$ cat src/rtl/histeq_pkg.sv
// Shared constants and FSM state type for the histogram-equalization image SRAM path.
package histeq_pkg;
    localparam int PIXEL_W      = 8;
    localparam int WORD_W       = 128;
    localparam int ADDR_W       = 16;
    localparam int PIX_PER_WORD = WORD_W / PIXEL_W;
    localparam int FRAME_WORDS  = 4096;
    localparam int LANE_W       = $clog2(PIX_PER_WORD);

    typedef enum logic [1:0] {IDLE, FILL, WAIT_ACK} wr_state_t;
endpackage

$ cat src/rtl/sram_frame_writer_if.sv
// Pixel stream, SRAM write port and frame handshake of the frame writer.
// master = writer side, slave = pixel source / SRAM / consumer side.
interface sram_frame_writer_if;
    import histeq_pkg::*;

    logic               start;
    logic               pix_valid;
    logic [PIXEL_W-1:0] pix_data;
    logic               pix_ready;
    logic               WriteEnable;
    logic [ADDR_W-1:0]  WriteAddress;
    logic [WORD_W-1:0]  WriteBus;
    logic               frame_done;
    logic               frame_ack;
    logic               busy;
    logic               frame_bank;

    modport master (
        input  start, pix_valid, pix_data, frame_ack,
        output pix_ready, WriteEnable, WriteAddress, WriteBus, frame_done, busy, frame_bank
    );

    modport slave (
        output start, pix_valid, pix_data, frame_ack,
        input  pix_ready, WriteEnable, WriteAddress, WriteBus, frame_done, busy, frame_bank
    );
endinterface

$ cat src/rtl/pixel_packer.sv
// Lane counter plus accumulator: packs PIX_PER_WORD pixels LSB-first and registers
// the finished word separately, so the next word can start filling immediately.
module pixel_packer
    import histeq_pkg::*;
(
    input  logic               clock,
    input  logic               reset,
    input  logic               in_valid,
    input  logic [PIXEL_W-1:0] in_data,
    output logic               last_lane,
    output logic               word_valid,
    output logic [WORD_W-1:0]  word
);
    logic [LANE_W-1:0]         lane;
    logic [WORD_W-PIXEL_W-1:0] acc;

    assign last_lane = (lane == LANE_W'(PIX_PER_WORD - 1));

    always_ff @(posedge clock or posedge reset) begin
        if (reset) begin
            lane       <= '0;
            acc        <= '0;
            word_valid <= 1'b0;
            word       <= '0;
        end else begin
            word_valid <= 1'b0;
            if (in_valid) begin
                if (last_lane) begin
                    word       <= {in_data, acc};
                    word_valid <= 1'b1;
                    lane       <= '0;
                end else begin
                    lane <= lane + LANE_W'(1);
                end
            end
            // the top lane goes straight into the output word, never into acc
            for (int k = 0; k < PIX_PER_WORD - 1; k++)
                if (in_valid && lane == LANE_W'(k))
                    acc[k*PIXEL_W +: PIXEL_W] <= in_data;
        end
    end
endmodule

$ cat src/rtl/sram_frame_writer.sv
// Raster pixel loader for the 128-bit image SRAM: packs pixels, writes words, handshakes frames.
// Optional FRAME_PINGPONG_EN: two frame banks with a full-frame count so filling overlaps reading.
module sram_frame_writer
    import histeq_pkg::*;
#(
    parameter int FRAME_WORDS = histeq_pkg::FRAME_WORDS
)
(
    input  logic                clock,
    input  logic                reset,
    sram_frame_writer_if.master bus
);
    wr_state_t         state, state_nx;
    logic              xfer, last_lane, frame_last, done_evt, ack_evt;
    logic [ADDR_W-1:0] word_cnt, base, wr_addr;
    logic              done_q, bank;

    assign xfer       = bus.pix_valid && (state == FILL);
    assign frame_last = (word_cnt == ADDR_W'(FRAME_WORDS - 1));
    assign done_evt   = xfer && last_lane && frame_last;

    pixel_packer u_packer (
        .clock      (clock),
        .reset      (reset),
        .in_valid   (xfer),
        .in_data    (bus.pix_data),
        .last_lane  (last_lane),
        .word_valid (bus.WriteEnable),
        .word       (bus.WriteBus)
    );

`ifdef FRAME_PINGPONG_EN
    logic [1:0] full_cnt, full_nx;

    assign ack_evt = bus.frame_ack && (full_cnt != 2'd0);
    assign base    = bank ? ADDR_W'(FRAME_WORDS) : '0;

    always_comb begin
        full_nx = full_cnt;
        if (done_evt && !ack_evt)
            full_nx = full_cnt + 2'd1;
        else if (!done_evt && ack_evt)
            full_nx = full_cnt - 2'd1;
    end

    always_ff @(posedge clock or posedge reset) begin
        if (reset) begin
            full_cnt <= 2'd0;
            bank     <= 1'b0;
        end else begin
            full_cnt <= full_nx;
            if (done_evt)
                bank <= ~bank;
        end
    end
`else
    assign ack_evt = bus.frame_ack && (state == WAIT_ACK);
    assign base    = '0;
    assign bank    = 1'b0;
`endif

    always_comb begin
        state_nx = state;
        unique case (state)
            IDLE:     if (bus.start) state_nx = FILL;
`ifdef FRAME_PINGPONG_EN
            FILL:     if (done_evt) state_nx = (full_nx < 2'd2) ? FILL : WAIT_ACK;
`else
            FILL:     if (done_evt) state_nx = WAIT_ACK;
`endif
            WAIT_ACK: if (ack_evt) state_nx = bus.start ? FILL : IDLE;
            default:  state_nx = IDLE;
        endcase
    end

    // address and frame_done are captured with the last pixel so they line up with WriteEnable
    always_ff @(posedge clock or posedge reset) begin
        if (reset) begin
            state    <= IDLE;
            word_cnt <= '0;
            wr_addr  <= '0;
            done_q   <= 1'b0;
        end else begin
            state  <= state_nx;
            done_q <= done_evt;
            if (xfer && last_lane) begin
                wr_addr  <= base + word_cnt;
                word_cnt <= frame_last ? '0 : word_cnt + ADDR_W'(1);
            end
        end
    end

    assign bus.WriteAddress = wr_addr;
    assign bus.frame_done   = done_q;
    assign bus.pix_ready    = (state == FILL);
    assign bus.busy         = (state != IDLE);
    assign bus.frame_bank   = bank;
endmodule

$ cat src/flat_wrapper.sv
// flat-port wrapper written by rule: the top's interface ports become plain ports
module sram_frame_writer_flat import histeq_pkg::*;
#(
    parameter int FRAME_WORDS = histeq_pkg::FRAME_WORDS
)
  (clock, reset, bus_start, bus_pix_valid, bus_pix_data, bus_frame_ack, bus_pix_ready, bus_WriteEnable, bus_WriteAddress, bus_WriteBus, bus_frame_done, bus_busy, bus_frame_bank);
  sram_frame_writer_if bus_i ();
  input  logic clock;
  input  logic reset;
  input wire logic [$bits(bus_i.start)-1:0] bus_start;
  input wire logic [$bits(bus_i.pix_valid)-1:0] bus_pix_valid;
  input wire logic [$bits(bus_i.pix_data)-1:0] bus_pix_data;
  input wire logic [$bits(bus_i.frame_ack)-1:0] bus_frame_ack;
  output wire logic [$bits(bus_i.pix_ready)-1:0] bus_pix_ready;
  output wire logic [$bits(bus_i.WriteEnable)-1:0] bus_WriteEnable;
  output wire logic [$bits(bus_i.WriteAddress)-1:0] bus_WriteAddress;
  output wire logic [$bits(bus_i.WriteBus)-1:0] bus_WriteBus;
  output wire logic [$bits(bus_i.frame_done)-1:0] bus_frame_done;
  output wire logic [$bits(bus_i.busy)-1:0] bus_busy;
  output wire logic [$bits(bus_i.frame_bank)-1:0] bus_frame_bank;
  assign bus_i.start = bus_start;
  assign bus_i.pix_valid = bus_pix_valid;
  assign bus_i.pix_data = bus_pix_data;
  assign bus_i.frame_ack = bus_frame_ack;
  assign bus_pix_ready = bus_i.pix_ready;
  assign bus_WriteEnable = bus_i.WriteEnable;
  assign bus_WriteAddress = bus_i.WriteAddress;
  assign bus_WriteBus = bus_i.WriteBus;
  assign bus_frame_done = bus_i.frame_done;
  assign bus_busy = bus_i.busy;
  assign bus_frame_bank = bus_i.frame_bank;
  sram_frame_writer #(.FRAME_WORDS(FRAME_WORDS)) u_core (.clock(clock), .reset(reset), .bus(bus_i));
endmodule
$ cat config.mk
export PLATFORM = ihp-sg13g2
export DESIGN_NAME = sram_frame_writer_flat
export DESIGN_NICKNAME = d
export VERILOG_FILES = /design/src/rtl/histeq_pkg.sv /design/src/rtl/sram_frame_writer_if.sv /design/src/rtl/pixel_packer.sv /design/src/rtl/sram_frame_writer.sv /design/src/flat_wrapper.sv
export SDC_FILE = /design/constraint.sdc
export NUM_CORES = 1
export LEC_CHECK = 0
export BUFFER_PORTS_ARGS = -buffer_cell sg13g2_buf_2
export CAP_MARGIN = 0
export CORE_ASPECT_RATIO = 0.6
export CORE_UTILIZATION = 60
export DETAILED_ROUTE_END_ITERATION = 10
export PLACE_DENSITY_LB_ADDON = 0.1
export SYNTH_ARGS = -nofsm -noshare
export SYNTH_HDL_FRONTEND = slang
export SYNTH_SLANG_ARGS = --single-unit
$ cat constraint.sdc
create_clock -name clock -period 13.26 [get_ports clock]
set_clock_uncertainty 0.15 [all_clocks]
set_input_delay 0 -clock clock [delete_from_list [all_inputs] [get_ports clock]]
set_output_delay 0 -clock clock [all_outputs]
set_load 0.005 [all_outputs]
==> results_tabular.tex <==
\begin{tabular}{lr}
\hline
Metric & Value \\
\hline
\multicolumn{2}{l}{\textbf{Run status}} \\
Outcome & finished, final reports clean \\
\multicolumn{2}{l}{\textbf{Critical path}} \\
Endpoint required time on the critical path & roughly 13 ns \\
List of cells traversed by the critical path & nand2\_2, nor3\_2, buf\_1, buf\_1, buf\_1, buf\_1, mux2\_1 \\
Setup Crit Path Kind & reg2reg \\
Crit path largest cell delay & 0.33 ns \\
Dominant delay contributor by cell family on the critical path & buffers and inverters \\
Worst path arrival time & between 2 and 2.5 ns \\
Buffering stage count on the worst path with inverters included & 4 \\
Worst-path maximum fanout & 8 \\
Cell occurring most often along the worst timing path & sg13g2\_buf\_1 \\
Crit end category & register \\
Crit path max-delay cell type & sg13g2\_nor3\_2 \\
Launching element type of the critical path & register \\
\multicolumn{2}{l}{\textbf{Floorplan}} \\
Floorplan die height & between 150 and 200 um \\
Width of the die & between 200 and 300 um \\
Floorplan row count & 37 \\
Placeable core region & roughly 33000 sq um \\
Well Taps & 0 \\
Die Outline Area & between 40000 and 50000 sq um \\
Initial Util & 61.39\% \\
I/O Pins & between 150 and 200 \\
\multicolumn{2}{l}{\textbf{Clock network}} \\
CTS resizes & 0 \\
Clock latency of the later-clocked register in the worst-skew pair & 0.30 ns \\
Clock Tree Buf Depth & 3 \\
Clock tree from TritonCTS & done \\
Number of CTS-inserted buffers & between 40 and 50 \\
H-Tree Level Count & 3 \\
TritonCTS sink count & 288 \\
Number of buffers inserted to repair setup after CTS & 0 \\
Root buf cell & sg13g2\_buf\_8 \\
Reg clk slew, reported paths & approximately 0.020 ns \\
\multicolumn{2}{l}{\textbf{Finish}} \\
Non-Filler Instances & about 950 \\
Number of fill cells & between 1000 and 1500 \\
Growth of design area from synthesis to finish & 18.68\% \\
Register area & 14110 sq um \\
Share of final-layout standard cells stronger than drive strength 1 & between 20\% and 30\% \\
Number of nets in the finished design & 962 \\
Multi-input gate area in the final layout & 5712 sq um \\
Count of antenna diodes in the layout & 0 \\
\multicolumn{2}{l}{\textbf{STA}} \\
Hold violation total from the final report & 0 \\
Min Tclk post-route & between 2 and 2.5 ns \\
Slew at the pin closest to its max-slew limit & around 0.74 ns \\
Maximum achievable frequency & approximately 0.44 GHz \\
Max-fanout violation count & 0 \\
Endpoints failing setup & 0 \\
Post-route fraction of the period consumed by the critical path & 17.16\% \\
Total negative slack for setup checks & 0 ns \\
Pins Over Slew Limit & 0 \\
Setup repair after global routing missed its margin & no \\
Tightest slew margin relative to the limit & a little over two thirds \\
\multicolumn{2}{l}{\textbf{Detailed routing}} \\
Average vias per placed instance & 6.508 \\
Antenna-violating nets left & 0 \\
Drt wl/cell & 36.99 um \\
Detailed-route via count & 6189 \\
Amount of wire on Metal4 after detailed routing & 212 um \\
Final WL & roughly 35000 um \\
Drt first pass iters & 4 \\
Metal2 wire length & roughly 19000 um \\
Drt initial violations & approximately 300 \\
Post-detailed-route DRC marker count & 0 \\
Wire length on Metal3 & 16400 um \\
\multicolumn{2}{l}{\textbf{Power}} \\
Ratio of total power to cell area & approximately 120 nW/um\^{}2 \\
Sw Share & between 10\% and 20\% \\
P\_leak & 781.9 nW \\
Switching power & 0.5370 mW \\
Total power of the final layout & approximately 3 mW \\
Part of the power in registers & approximately three fifths \\
Cell internal pwr & 2.448 mW \\
Portion of total power attributed to the clock network & about a quarter \\
Highest ir drop seen on vdd & just over 1 mV \\
Logic pwr share & $\sim$15\% \\
\multicolumn{2}{l}{\textbf{GRT}} \\
Global Route Usage Sum & roughly a tenth \\
Initial antenna violation count & 0 \\
Global-route wire length before repair & 54260 um \\
Sum of overflow across all layers after global routing & 0 \\
Number of global-route vias before repair & approximately 7000 \\
Largest net degree at the start of global routing & 9 \\
\multicolumn{2}{l}{\textbf{Synthesis}} \\
Synthesis warning total & 1 \\
Number of flip-flops and latches in the synthesized netlist & about 290 \\
Number of unique standard cell types used by synthesis & 28 \\
Synth Flop Type & sg13g2\_dfrbpq\_1 \\
Post-Syn Nets & between 700 and 800 \\
Avg Inst Size Synth & 29.13 sq um \\
Cell with the most instances after synthesis & sg13g2\_dfrbpq\_1 \\
Most instantiated cells after synthesis & sg13g2\_dfrbpq\_1 (288), sg13g2\_mux2\_1 (262), sg13g2\_buf\_1 (25) \\
Gate count after technology mapping & about 700 \\
Largest area contributor in the netlist & sg13g2\_dfrbpq\_1 \\
Largest cells by area after synthesis & sg13g2\_dfrbpq\_1 (69\%), sg13g2\_mux2\_1 (23\%), sg13g2\_xnor2\_1 (1.1\%) \\
Sequential fraction of the synthesis area & just under 70\% \\
Area share of the largest cell type after synthesis & 69.30\% \\
Post-synthesis instance area & slightly above 20000 sq um \\
\multicolumn{2}{l}{\textbf{Placed design}} \\
Cell count after placement & a little under 900 \\
Placer's final routability congestion estimate & between 0.5 and 0.6 \\
Post-detailed-placement half-perimeter wirelength & roughly 26000 um \\
Number of buffer cells added on primary ports & 160 \\
\multicolumn{2}{l}{\textbf{Run}} \\
\# Max-Cap Violations & 0 \\
\multicolumn{2}{l}{\textbf{Hold path}} \\
Path type of the worst min-delay path & reg2reg \\
\hline
\end{tabular}
placed cells by master, fill, tap and decap left out, types with 4 or more instances in the layout:
cell type,synthesis,layout
sg13g2_buf_1,25,85
sg13g2_buf_16,0,40
sg13g2_buf_2,24,160
sg13g2_buf_8,2,9
sg13g2_dfrbpq_1,288,288
sg13g2_dlygate4sd3_1,0,13
sg13g2_inv_1,5,5
sg13g2_mux2_1,262,262
sg13g2_nand2_1,6,6
sg13g2_nand2b_1,5,5
sg13g2_nand3_1,5,5
sg13g2_nand3b_1,4,4
sg13g2_nand4_1,7,7
sg13g2_nor2_1,12,12
sg13g2_nor2b_1,7,7
sg13g2_nor3_1,4,4
sg13g2_xnor2_1,15,15
sg13g2_xor2_1,4,4
per-stage QoR:
step	setup WS (ns)	hold slack, ns	util (%)	cell area [sq um]
detailed placement	11.01	0.04300	66.11	21920
floorplan	8.043	-0.04693	-	20360
CTS	11.01	0.01132	72.81	24150
finish	10.98	0.1292	72.86	24160
global placement	11.16	0.03860	66.11	21920
global route	10.82	0.1044	72.86	24160
area by class of cell:
| cell class | instances | area share [%] |
|---|---|---|
| Timing Repair Buffer | 258 | 9.439 |
| Clock buffer | 49 | 8.388 |
| Tie cell | 1 | 0.03004 |
| Inverter | 5 | 0.1126 |
| Multi-Input combinational cell | 350 | 23.64 |
| Sequential cell | 288 | 58.39 |
state kept, by name (all words and copies together) (netlist names):
name and count:
u_core.state 2, u_core.bus.WriteAddress 16, u_core.bus.frame_done 1, u_core.word_cnt 16
u_core.u_packer.word_valid 1, u_core.u_packer.word 128, u_core.u_packer.lane 4, u_core.u_packer.acc 120
worst paths after layout:
| kind | startpoint | end | slack, ns | depth (start not counted) |
|---|---|---|---|---|
| hold reg to reg | u_core.word_cnt[6] | u_core.word_cnt[6] | 0.13 | 1 |
| min in group asynchronous | reset | u_core.u_packer.acc[63] | 0.27 | 3 |
| setup reg to reg | u_core.u_packer.lane[0] | u_core.u_packer.word[127] | 10.98 | 7 |
| hold / removal | u_core.word_cnt[6] | u_core.word_cnt[6] | 0.13 | 1 |
| max in group asynchronous | reset | u_core.u_packer.word[120] | 11.29 | 9 |
| setup / recovery | u_core.u_packer.lane[0] | u_core.u_packer.word[127] | 10.98 | 7 |
cells by family after synthesis:
| logic type | after synthesis | share of synthesized area [%] |
|---|---|---|
| compound gates | 3 | 0.1337 |
| xor+xnor | 19 | 1.355 |
| buf+inv | 60 | 2.611 |
| flops | 288 | 69.30 |
| mux | 263 | 23.45 |
| other cells | 1 | 0.03565 |
| simple gates | 65 | 3.119 |
routing by layer:
metal   up-vias  part of all wire, %  GRT usage, %
Metal2     2973                   53         22.66
Metal1     3169                    -             -
Metal3       45                   47         16.15
Metal4        2                 0.60       0.01791
Metal5        -                0.011             0
power groups by stage:
stage / logic, mW / registers [mW] / clock network (mW)
after floorplan: 0.277 / 1.79 / 0
after global placement: 0.435 / 1.81 / 0
after detailed placement: 0.445 / 1.82 / 0
after CTS: 0.449 / 1.82 / 0.734
after global routing: 0.481 / 1.85 / 0.763
final: 0.440 / 1.82 / 0.731
timing repair:
item / 4_1_cts / 5_1_grt
endpoints found under the setup margin: 0 / 0
hold buffers: 12 / 1
endpoints found under the hold margin: 56 / 1
No activity file was read; power rests on OpenSTA's default activity.
